**src/rtl/dmem_arbiter.sv**
```systemverilog
// dmem_arbiter: shares one data memory between the single-cycle core and a
// host port (loader / debug).
//
// Optional feature macro: DMEM_ARB_RR_EN
//   defined   -> round-robin between core and host, using a 1-bit
//                last-winner register
//   undefined -> fixed core priority, with a host starvation guard
//                (HOST_MAX_WAIT)
//
// Ports
//   clock, reset         rising-edge clock; asynchronous active-low reset
//   cpu_daddr/dread/dwrite/dwdata
//                        core data request
//   cpu_ddata            read data to the core (bypassed in the completion cycle)
//   cpu_stall            core must hold its PC and state this cycle
//   host_req/we/addr/wdata
//                        host request, held stable until host_gnt
//   host_gnt             pulse: the host request issued this cycle
//   host_rvalid          pulse: host_rdata carries fresh read data
//   host_rdata           last host read data (bypassed in the completion cycle)
//   mem_addr/re/we/wdata/rdata
//                        memory side; read data is valid LAT cycles after mem_re
module dmem_arbiter #(
  parameter int AW            = 16,
  parameter int DW            = 16,
  parameter int LAT           = 2,
  parameter int HOST_MAX_WAIT = 8
) (
  input  logic          clock,
  input  logic          reset,
  input  logic [AW-1:0] cpu_daddr,
  input  logic          cpu_dread,
  input  logic          cpu_dwrite,
  input  logic [DW-1:0] cpu_dwdata,
  output logic [DW-1:0] cpu_ddata,
  output logic          cpu_stall,
  input  logic          host_req,
  input  logic          host_we,
  input  logic [AW-1:0] host_addr,
  input  logic [DW-1:0] host_wdata,
  output logic          host_gnt,
  output logic          host_rvalid,
  output logic [DW-1:0] host_rdata,
  output logic [AW-1:0] mem_addr,
  output logic          mem_re,
  output logic          mem_we,
  output logic [DW-1:0] mem_wdata,
  input  logic [DW-1:0] mem_rdata
);

  typedef enum logic [1:0] {IDLE, CPU_RD, HOST_RD} state_t;

  state_t        state, state_nx;
  logic [2:0]    cnt, cnt_nx;          // cycles spent in the read wait state, 1..LAT
  logic [DW-1:0] cpu_ddata_q, host_rdata_q;
  logic          core_req, host_win, done;

  assign core_req = cpu_dread | cpu_dwrite;
  // Completion is the LAT-th cycle after the issue cycle.
  assign done     = (state != IDLE) && (cnt == 3'(LAT));

`ifdef DMEM_ARB_RR_EN
  logic last_host;  // 1: host won the most recent contested or uncontested issue

  assign host_win = host_req && (!core_req || !last_host);

  always_ff @(posedge clock or negedge reset) begin
    if (!reset) begin
      last_host <= 1'b1;  // "host last" so the core wins the first collision
    end else if (state == IDLE && (core_req || host_req)) begin
      last_host <= host_win;
    end
  end
`else
  localparam int SW = $clog2(HOST_MAX_WAIT + 1);
  logic [SW-1:0] starv;

  assign host_win = host_req && (!core_req || starv == SW'(HOST_MAX_WAIT));

  always_ff @(posedge clock or negedge reset) begin
    if (!reset) begin
      starv <= '0;
    end else if (!host_req || host_gnt) begin
      starv <= '0;
    end else if (starv != SW'(HOST_MAX_WAIT)) begin
      starv <= starv + SW'(1);
    end
  end
`endif

  // NOTE: every output of this block gets a default before the case so that no
  // path leaves a signal unassigned; an unassigned path would infer a latch.
  always_comb begin
    state_nx    = state;
    cnt_nx      = cnt;
    mem_addr    = cpu_daddr;
    mem_wdata   = cpu_dwdata;
    mem_re      = 1'b0;
    mem_we      = 1'b0;
    host_gnt    = 1'b0;
    host_rvalid = 1'b0;
    cpu_stall   = 1'b0;
    cpu_ddata   = cpu_ddata_q;
    host_rdata  = host_rdata_q;
    // While reset is asserted, the strobes and the stall stay quiet even if
    // requests are already present.
    if (reset) begin
      case (state)
        IDLE: begin
          if (host_win) begin
            host_gnt  = 1'b1;
            mem_addr  = host_addr;
            mem_wdata = host_wdata;
            cpu_stall = core_req;
            if (host_we) begin
              mem_we = 1'b1;
            end else begin
              mem_re   = 1'b1;
              state_nx = HOST_RD;
              cnt_nx   = 3'd1;
            end
          end else if (core_req) begin
            // If read and write are both requested, the access is a write.
            if (cpu_dwrite) begin
              mem_we = 1'b1;
            end else begin
              mem_re    = 1'b1;
              cpu_stall = 1'b1;
              state_nx  = CPU_RD;
              cnt_nx    = 3'd1;
            end
          end
        end
        CPU_RD: begin
          if (done) begin
            cpu_ddata = mem_rdata;
            state_nx  = IDLE;
          end else begin
            cpu_stall = 1'b1;
            cnt_nx    = cnt + 3'd1;
          end
        end
        HOST_RD: begin
          cpu_stall = core_req;
          if (done) begin
            host_rvalid = 1'b1;
            host_rdata  = mem_rdata;
            state_nx    = IDLE;
          end else begin
            cnt_nx = cnt + 3'd1;
          end
        end
        default: state_nx = IDLE;
      endcase
    end
  end

  // NOTE: state registers use non-blocking assignments so that every flop
  // samples the values from before the clock edge.
  always_ff @(posedge clock or negedge reset) begin
    if (!reset) begin
      state        <= IDLE;
      cnt          <= '0;
      cpu_ddata_q  <= '0;
      host_rdata_q <= '0;
    end else begin
      state <= state_nx;
      cnt   <= cnt_nx;
      if (state == CPU_RD && done) cpu_ddata_q <= mem_rdata;
      if (state == HOST_RD && done) host_rdata_q <= mem_rdata;
    end
  end

endmodule
```
**config.mk**
```make
export PLATFORM = asap7
export DESIGN_NAME = dmem_arbiter
export DESIGN_NICKNAME = d
export VERILOG_FILES = /design/src/rtl/dmem_arbiter.sv
export SDC_FILE = /design/constraint.sdc
export NUM_CORES = 1
export LEC_CHECK = 0
export BUFFER_PORTS_ARGS = -buffer_cell BUFx2_ASAP7_75t_R
export CORE_MARGIN = 1.2
export CORE_UTILIZATION = 53
export CORNER = TC
export DETAILED_ROUTE_END_ITERATION = 8
export GPL_ROUTABILITY_DRIVEN = 0
export PLACE_DENSITY_LB_ADDON = 0.2
export SYNTH_ARGS = -nofsm -noshare
export SYNTH_HDL_FRONTEND = slang
export SYNTH_SLANG_ARGS = --single-unit
```
**constraint.sdc**
```tcl
# times in ps, capacitances in fF
create_clock -name clock -period 580 [get_ports clock]
set_input_delay 116 -clock clock [delete_from_list [all_inputs] [get_ports clock]]
set_output_delay 116 -clock clock [all_outputs]
set_load 2 [all_outputs]
```
# [After elaboration in Yosys (flattened, before gate mapping)]
# Cells that the tools add are included.
[totals] reg_bits=41 input_bits=86 output_inout_bits=69 elab_cells=81
[classes] addsub=2 eq_ne=10 n_mux=48 bitwise_logic=1 n_reduce_logical=15
[op_table] op="16-bit two-way mux" count=12
[op_table] op="1-bit two-way mux" count=21
[op_table] op="3-bit two-way mux" count=5
[op_table] op="2-bit two-way mux" count=5
[op_table] op="3-bit inequality test, second input constant" count=3
[op_table] op="4-bit two-way mux" count=2
[op_table] op="3-bit case mux with 2 select lines" count=1
[op_table] op="6-bit AND reduction" count=1
[op_table] op="2-bit nonzero test" count=3
[op_table] op="5-bit AND reduction" count=1
[op_table] op="4-bit by 1-bit adder with 4-bit output, second input constant" count=1
[op_table] op="4-bit == test, second input constant" count=1
[op_table] op="1-bit logical AND" count=4
[op_table] op="4-bit inequality test, second input constant" count=1
[op_table] op="2-bit case mux with 2 select lines" count=1
[op_table] op="3-bit by 1-bit adder with 3-bit output, second input constant" count=1
[op_table] op="3-bit by 2-bit == test with 1-bit output, second input constant" count=1
[op_table] op="1-bit case mux with 3 select lines" count=1
[op_table] op="2-bit by 1-bit == test with 1-bit output, second input constant" count=1
[op_table] op="2-bit == test, second input constant" count=1
[op_table] op="1-bit logical NOT" count=2
[op_table] op="2-bit logical NOT" count=1
[op_table] op="1-bit logical OR" count=2
[op_table] op="2-bit by 1-bit inequality test with 1-bit output, second input constant" count=1
[op_table] op="3 further kinds" count=3

# [Longest topological paths before layout]
# Gate-level depths: netlist of the first run.
[depth] word_depth=9 depth_mapped=8 depth_no_buf=7

# [Worst setup path before layout of the first run]
# Ideal clock, no wire load.
[synth_timing] kind="input to output" from="input cpu_dwrite" to="output mem_addr[0]" arrival_ps=294.3 t_required_ps=464.0 setup_slack_ps=169.7 path_stages=8 n_path_buf=1 cell_sequence="INVx1 AO32x1 AND2x4 NAND2x2 INVx4 BUFx6f AND2x2 AO21x2"
[synth_between] elab_chain_cells=7
[synth_lines] item="from (decl)" line_no="33" source="input logic cpu_dwrite,"
[synth_lines] item="1-bit bitwise OR" line_no="58" source="assign core_req = cpu_dread | cpu_dwrite;"
[synth_lines] item="1-bit logical NOT" line_no="78" source="assign host_win = host_req && (!core_req || starv == SW'(HOST_MAX_WAIT));"
[synth_lines] item="1-bit logical OR" line_no="78"
[synth_lines] item="1-bit logical AND" line_no="78"
[synth_lines] item="16-bit two-way mux" line_no="110" source="if (host_win) begin"
[synth_lines] item="16-bit two-way mux" line_no="108" source="case (state)"
[synth_lines] item="16-bit two-way mux" line_no="107" source="if (reset) begin"
[synth_lines] item="to (decl)" line_no="44" source="output logic [AW-1:0] mem_addr,"
# Every way passes these cells.

# [Final worst setup path of the first run]
[layout_timing] from="register state[0]" to="output host_rdata[7]"
[layout_between] elab_chain_cells=5 word_cells_on_any_way=6 cone_classes="eq/ne (1); mux (3); reduce/logical (2)"
[layout_lines] item="from (decl)" line_no="53" source="state_t state, state_nx;"
[layout_lines] item="from (signal assigned)" line_no="167" source="state <= state_nx;"
[layout_lines] item="2-bit nonzero test" line_no="60" source="assign done = (state != IDLE) && (cnt == 3'(LAT));"
[layout_lines] item="1-bit logical AND" line_no="60"
[layout_lines] item="16-bit two-way mux" line_no="145" source="if (done) begin"
[layout_lines] item="16-bit two-way mux (*)" line_no="108"
[layout_lines] item="16-bit two-way mux (*)" line_no="107"
[layout_lines] item="to (decl)" line_no="43" source="output logic [DW-1:0] host_rdata,"
# Every way passes the cells marked *; elsewhere a longest branch is shown, timed or not.

==> results.ini, run 1 <==
[worst_setup_path]
worstPathMaxFanout=33
start_kind=flop
crit_type=flop to output pin
cp.required_ps=464
worstPathArrival_ps=377
critPathCaptureType=output pin

[global_route]
m4_usage=0.0873
grt.busiest_layer=M3
grt_max_degree=37
overflow=0
grt_pass1_wl_um=1630
track_usage=0.0981
m2_usage=0.183
m3_usage=0.186
grt_pass1_vias=3563

[detailed_routing]
routedWlPerCell_um=1.76
drc=0
drt_iter0_drc=56
vias=3589
drt_wl_total_um=1020
first_pass_iters=4
post_drt_via_cell_ratio=6.22
drtAntennaViolNets=0

[cts]
ctsLongestPathBuffers=2
cts_resized=0
ctsHoldBuffers=0
cts-htree-levels=2
cts_buffers=5
cts_tree=built
cts-root-buf=BUFx2
cts.clk_slew.worst_paths_ps=37
cts.sinks=41
insertion_delay_ps=54
postCtsSetupBuffers=0

[timing]
hold_viol=0
slew_violations=0
clock-skew-final_ps=4.76
rsz0062_at_grt=no
fmax_mhz=2030
slew_headroom=0.491
finalSetupViolCount=0
tns_ps=0
fin_crit_ps=493
worst_pin_slew_ps=163
finalCritPeriodShare=0.849

[outcome]
status=finished, final reports clean

[floorplanning]
die_area_um2=128
core_um2=76.0
initial_core_util=0.552
io_pins=155
die_h_um=11.3
die_w_um=11.3
rows=32

[layout]
fin_cells=577
nNetsFinal=598
area_delta_synth_final_pct=33.0
diodes=0
drive_gt1_frac=0.538
fillCellCount=437
fin_area_um2=55.8

[logic_synthesis]
ys_seq_area_frac=0.370
synth_cell_types=29
netlist_area_um2=42.0
synthCells=329
avgSynthCellArea_um2=0.128
yosysWarningCount=1
synth_seq_cells=41

[placement]
port_buffers=154
place_area_um2=55.1
dpl.hpwl_um=828
dp_cells=569

[flow_run]
cap_violations=0

[pwr]
powerDensity_nw_per_um2=6950
irDropWorstVdd_v=0.00205
p_leak_nw=45.5

[min_path]
hp-class=input pin to async pin

==> through the flow <==
stage               setup WS [ps]  hold slack (ps)  total power (W)  utilization
floorplan                     170             68.4         0.000291            -
global placement              123             71.1         0.000342        0.725
detailed placement            121             71.9         0.000346        0.725
CTS                          90.7             47.4         0.000390        0.734
global route                 76.1             45.8         0.000404        0.734
finish                       87.4             49.5         0.000388        0.734
==> cells in the mapped netlist, drive strengths merged <==
cell type	n	area, um2
NOR2	36	3.27
AO221	3	0.437
TIEHI	1	0.0437
DFFASRHQN	41	15.5
NAND2	37	3.30
AO32	3	0.350
BUF	23	2.13
AND3	6	0.525
OA21	37	3.78
OR3	3	0.262
AND2	39	3.47
AOI21	1	0.117
AND4	4	0.408
XNOR2	2	0.321
OR2	2	0.175
INV	16	0.758
AO21	69	6.34
OR4	3	0.306
XOR2	2	0.321
OA211	1	0.117
==> path summary, 6_finish.rpt <==
check / startpoint / endpoint / slack [ps] / cells past startpoint
setup / recovery: state[0]$_DFFE_PN0P_ / host_rdata[7] / 87 / 6
hold / removal: reset / state[1]$_DFFE_PN0P_ / 49 / 1
setup reg to reg: starv[1]$_DFFE_PN0P_ / starv[2]$_DFFE_PN0P_ / 285 / 6
hold reg to reg: cnt[0]$_DFFE_PN0P_ / cnt[0]$_DFFE_PN0P_ / 69 / 1
max in group asynchronous: reset / starv[0]$_DFFE_PN0P_ / 466 / 2
min in group clock: cnt[0]$_DFFE_PN0P_ / cnt[0]$_DFFE_PN0P_ / 69 / 1
==> critical path: stages (launching register included) <==
cell and delay, ps:
DFFASRHQNx1 93, INVx2 19, OR4x1 50, NOR2x2 63, NOR2x1 27, AO21x1 27
BUFx2 23
==> layout make-up <==
class,instances,area [um2],area share
Tap cell,64,1.87,0.0334
Tie cell,41,1.79,0.0321
Sequential cell,41,15.5,0.278
Clock buffer,6,0.569,0.0102
Clock inverter,2,0.146,0.00261
Multi-Input combinational cell,248,23.5,0.421
Timing Repair Buffer,159,11.7,0.209
Inverter,16,0.758,0.0136
==> logic make-up after synthesis <==
group / after synthesis / share of synthesized area
buf+inv: 39 / 0.0688
compound gates: 114 / 0.265
xor+xnor: 4 / 0.0153
flops: 41 / 0.370
other cells: 1 / 0.00104
simple gates: 130 / 0.279
==> power breakdown <==
group          internal [W]  total [W]  switching, W  leakage (nW)
logic              0.000117   0.000210     0.0000927          37.9
clock network     0.0000174  0.0000455     0.0000281         0.801
registers          0.000106   0.000133     0.0000269          6.74
total              0.000240   0.000388      0.000148          45.5
==> metal layers <==
metal | vias to the layer above | routed length, um
M1 | 1421 | -
M2 | 1834 | 328
M3 | 284 | 445
M4 | 50 | 198
M5 | 0 | 46
M6 | 0 | 0
M7 | - | 0
==> state kept, by name, indices dropped and copies added, names as in the netlist <==
signal and cells:
cpu_ddata_q 16, host_rdata_q 16, starv 4, cnt 3, state 2
==> cells in the final DEF, fill, tap and decap left out, types with 4 or more instances in the layout <==
master and instances:
BUFx2 159, OA21x2 37, TIEHIx1 41, AND3x1 6, DFFASRHQNx1 41, AO21x1 48
INVx1 14, NAND2x1 36, AND4x1 4, NOR2x1 34, AND2x2 38, AO21x2 21
BUFx3 5
Note: power is estimated with default switching activity, not from simulation.
==> run 2: changes to the inputs <==
- CORE_UTILIZATION: 53 -> 49
- clock period: 580 -> 490 ps (I/O delays scaled with it)
==> run 2 against run 1 <==
  * Wire length about the same
  * Power up 18%
  * Global-route usage down 0.61 points
  * Utilization down 5.2 points
  * Clock skew up 0.86 ps
  * Register-to-register slack worse by 89 ps
  * Clock-buffer cell count unchanged
  * Critical endpoint unchanged
  * Highest routed layer unchanged
==> results.ini, run 2 (synthesis gave the netlist of run 1 again) <==
[layout]
top_regs=cpu_ddata_q (16), host_rdata_q (16), starv (4)
final_core_util=0.682
regArea_um2=15.5
fillCellCount=474
fin_cells=578
area_delta_synth_final_pct=33.0
most-common-layout-cells=BUFx2, AO21x1, DFFASRHQNx1, TIEHIx1, AND2x2
nNetsFinal=597
layout_commonest_cell=BUFx2
drive_gt1_frac=0.537
fin_area_um2=55.8
diodes=0
multi_input_area_um2=23.5

[cts]
ctsHoldBuffers=0
cts.clk_slew.worst_paths_ps=38
insertion_delay_ps=54
cts.sinks=41
cts-root-buf=BUFx2
cts_tree=built
ctsLongestPathBuffers=2
postCtsSetupBuffers=0
cts_resized=0
cts_buffers=5
cts-htree-levels=2

[floorplanning]
die_w_um=11.7
rows=33
die_area_um2=136
die_h_um=11.7
initial_core_util=0.513
core_um2=81.8
io_pins=155

[pwr]
irDropWorstVdd_v=0.00256
p_int_w=0.000284
p_leak_nw=45.4
p_sw_w=0.000173
clockPowerShare=0.117
powerDensity_nw_per_um2=8190
combPwrFrac=0.541
p_sw_frac=0.378
seqPwrFrac=0.341

[detailed_routing]
drc=0
vias=3571
routedWlPerCell_um=1.76
wl_m2_um=328
drt_wl_total_um=1020
post_drt_via_cell_ratio=6.18
first_pass_iters=4
route.m3.wl_um=446
drtAntennaViolNets=0
drt_iter0_drc=113
wl_m4_um=183

[global_route]
grt_max_degree=41
grt_pass1_wl_um=1670
grt_pass1_vias=3530
overflow=0
track_usage=0.0920

[timing]
finalCritPeriodShare=0.963
worst_pin_slew_ps=150
fmax_mhz=2120
slew_headroom=0.531
fin_crit_ps=472
rsz0062_at_grt=no
clock-skew-final_ps=5.62
hold_viol=0
finalSetupViolCount=0
slew_violations=0
tns_ps=0

[worst_setup_path]
cp.required_ps=392
worstPathArrival_ps=374
critPathCaptureType=output pin
reg2regPathDepth=5
crit_type=flop to output pin
start_kind=flop
worstPathMaxFanout=33

[flow_run]
cap_violations=0

[placement]
place_area_um2=55.1
dpl.hpwl_um=820
dp_cells=570
port_buffers=154

[outcome]
status=finished, final reports clean

[min_path]
hp-class=input pin to async pin

[run 2: cell count changes in the layout (fill, tap and decap cells not counted), sizes merged]
cell / before / now
BUF: 165 / 164
[run 2: per-layer routing]
| layer | global-route usage | share of wire |
|---|---|---|
| M2 | 0.179 | 0.32 |
| M3 | 0.167 | 0.44 |
| M4 | 0.0765 | 0.18 |
| M5 | 0.0340 | 0.058 |
| M6 | 0 | 0 |
| M7 | 0 | 0 |
[run 2: critical path, stage by stage (launching register included)]
cell and delay, ps:
DFFASRHQNx1 94, INVx2 19, OR4x1 50, NOR2x2 70, NOR2x1 27, AO21x1 26
BUFx2 22
[run 2: per-stage QoR]
stage,power [W],worst slack [ps],hold WS [ps]
final,0.000457,18.3,32.5
after global routing,0.000477,5.03,29.1
after CTS,0.000460,21.4,30.8
after detailed placement,0.000407,64.8,71.7
after global placement,0.000405,69.8,71.1
after floorplan,0.000344,116,68.4
[run 2: area by class of cell]
class / count / area share
well taps: 66 / 0.0345
multi-input cells: 248 / 0.421
inverters: 16 / 0.0136
flip-flops and latches: 41 / 0.279
repair buffers: 158 / 0.207
clock inverters: 2 / 0.00261
clock buffers: 6 / 0.0102
tie cells: 41 / 0.0321
[run 2: final timing paths]
| path | startpoint | end | slack [ps] |
|---|---|---|---|
| hold reg to reg | cnt[0]$_DFFE_PN0P_ | cnt[0]$_DFFE_PN0P_ | 69 |
| hold / removal | reset | state[0]$_DFFE_PN0P_ | 32 |
| setup reg to reg | state[0]$_DFFE_PN0P_ | host_rdata_q[5]$_DFFE_PN0P_ | 196 |
| setup / recovery | state[0]$_DFFE_PN0P_ | host_rdata[7] | 18 |
| min in group clock | mem_rdata[12] | host_rdata_q[12]$_DFFE_PN0P_ | 62 |
| max in group asynchronous | reset | host_rdata_q[4]$_DFFE_PN0P_ | 370 |
[run 2: power groups by stage]
stage / sequential [W] / combinational, W / clock [W]
4_1_cts: 0.000156 / 0.000250 / 0.0000545
3_3_place_gp: 0.000159 / 0.000247 / 0
2_1_floorplan: 0.000153 / 0.000191 / 0
5_1_grt: 0.000158 / 0.000261 / 0.0000574
3_5_place_dp: 0.000159 / 0.000248 / 0
6_report: 0.000156 / 0.000248 / 0.0000536
==> run 3: changes to the inputs <==
- CORE_ASPECT_RATIO: not set -> 0.8
==> run 3 against run 2 <==
  * Clock-buffer cell count unchanged
  * Wire length increased by 5.2%
  * Setup slack improved by 7.0 ps
  * Combinational power is essentially flat
  * Die area is 0.22% higher
  * Flip-flop and latch count unchanged
  * Hold slack improved by 7.7 ps
  * Clock power hardly changed
  * Power increased by 0.38%
  * Sequential power barely moved
  * Non-clock buffer count is the same
  * Largest cell class unchanged
  * Highest routed layer unchanged
==> results.ini, run 3 (synthesis gave the netlist of run 1 again) <==
[outcome]
status=finished, final reports clean

[cts]
cts.clk_slew.worst_paths_ps=37
postCtsSetupBuffers=0
ctsHoldBuffers=0
cts-htree-levels=2
insertion_delay_ps=54
cts.sinks=41
cts_buffers=5
cts_resized=0
cts_tree=built
ctsLongestPathBuffers=2
cts-root-buf=BUFx2

[pwr]
irDropWorstVdd_v=0.00329
p_leak_nw=45.4
powerDensity_nw_per_um2=8240

[layout]
fin_area_um2=55.7
layout_commonest_cell=BUFx2
area_delta_synth_final_pct=32.8
top_regs=cpu_ddata_q (16), host_rdata_q (16), starv (4)
nNetsFinal=598
final_core_util=0.670
drive_gt1_frac=0.536
most-common-layout-cells=BUFx2, AO21x1, DFFASRHQNx1, TIEHIx1, AND2x2
diodes=0

[worst_setup_path]
worstPathMaxFanout=32
critPathCaptureType=output pin
reg2regPathDepth=5
max_stage_delay_ps=92
regToRegSetupSlack_ps=196
critPathTopFamily=simple AND/OR/NAND/NOR gates
start_kind=flop
cp.required_ps=392
crit_path_top_delay_cell=DFFASRHQNx1
worstPathArrival_ps=367
path_buf_inv=2
crit_type=flop to output pin
path_cells=INVx1, OR4x1, NOR2x2, NOR2x1, AO21x1, BUFx2
worst-path-stages=6
r2r_start=state[0]$_DFFE_PN0P_
r2r_end=host_rdata_q[13]$_DFFE_PN0P_

[detailed_routing]
drc=0
vias=3715
drt_iter0_drc=40
route.m3.wl_um=470
drt_wl_total_um=1070
wl_m2_um=348
routedWlPerCell_um=1.87
wl_m4_um=203
post_drt_via_cell_ratio=6.48
drtAntennaViolNets=0
first_pass_iters=2

[placement]
dpl.hpwl_um=841
pre_cts_ws_ps=53.8
port_buffers=154
place_area_um2=54.9

[global_route]
grt_pass1_vias=3563
track_usage=0.0938
grt_max_degree=37
overflow=0
grt_pass1_wl_um=1680

[timing]
worst_slack_ps=25.4
rsz0062_at_grt=no
finalCritPeriodShare=0.948
worst_pin_slew_ps=145
timing.hold.ws_ps=40.2
tns_ps=0
slew_headroom=0.548
finalSetupViolCount=0
fmax_mhz=2150
hold_viol=0
clock-skew-final_ps=5.06
fin_crit_ps=465
slew_violations=0

[min_path]
hp-class=input pin to async pin

[floorplanning]
initial_core_util=0.505
die_h_um=10.7
io_pins=155
die_area_um2=136
core_um2=83.1
die_w_um=12.7
rows=30

[flow_run]
cap_violations=0

-- run 3: cell count changes in the layout (fill, tap and decap cells not counted) --
cell,previous run,this run
NOR2x1,34,35
-- run 3: final cells by class --
| type | count | area, um2 |
|---|---|---|
| Inverter | 16 | 0.758 |
| Multi-Input combinational cell | 249 | 23.6 |
| Fill cell | 471 | 27.4 |
| Sequential cell | 41 | 15.5 |
| Tap cell | 60 | 1.75 |
| Clock buffer | 6 | 0.569 |
| Timing Repair Buffer | 158 | 11.6 |
| Tie cell | 41 | 1.79 |
| Clock inverter | 2 | 0.146 |
-- run 3: worst max-delay path by stage --
stage,to,startpoint,slack [ps]
4_1_cts,host_rdata[2],state[0]$_DFFE_PN0P_,23
5_1_grt,cpu_ddata[11],state[1]$_DFFE_PN0P_,3
3_5_place_dp,host_rdata[2],reset,54
3_3_place_gp,cpu_ddata[11],reset,62
2_1_floorplan,mem_addr[0],cpu_dwrite,116
6_report,cpu_ddata[15],state[1]$_DFFE_PN0P_,25
-- run 3: metal layers --
layer,vias to the layer above,global-route usage,part of all wire
M1,1422,-,-
M3,294,0.171,0.44
M2,1949,0.180,0.32
M6,0,0,0
M7,-,0,0
M5,0,0.0289,0.046
M4,50,0.0846,0.19
-- run 3: power by group --
part           internal, W  leakage (nW)  switching [W]   total, W
Clock            0.0000206         0.801      0.0000328  0.0000534
Sequential        0.000125          6.74      0.0000319   0.000157
Combinational     0.000139          37.9       0.000110   0.000249
Total             0.000284          45.4       0.000175   0.000459
-- run 3: stage by stage --
stage | std cells | power (W)
CTS | 572 | 0.000461
floorplan | 369 | 0.000344
finish | 573 | 0.000459
global placement | 564 | 0.000406
detailed placement | 564 | 0.000408
global route | 573 | 0.000478
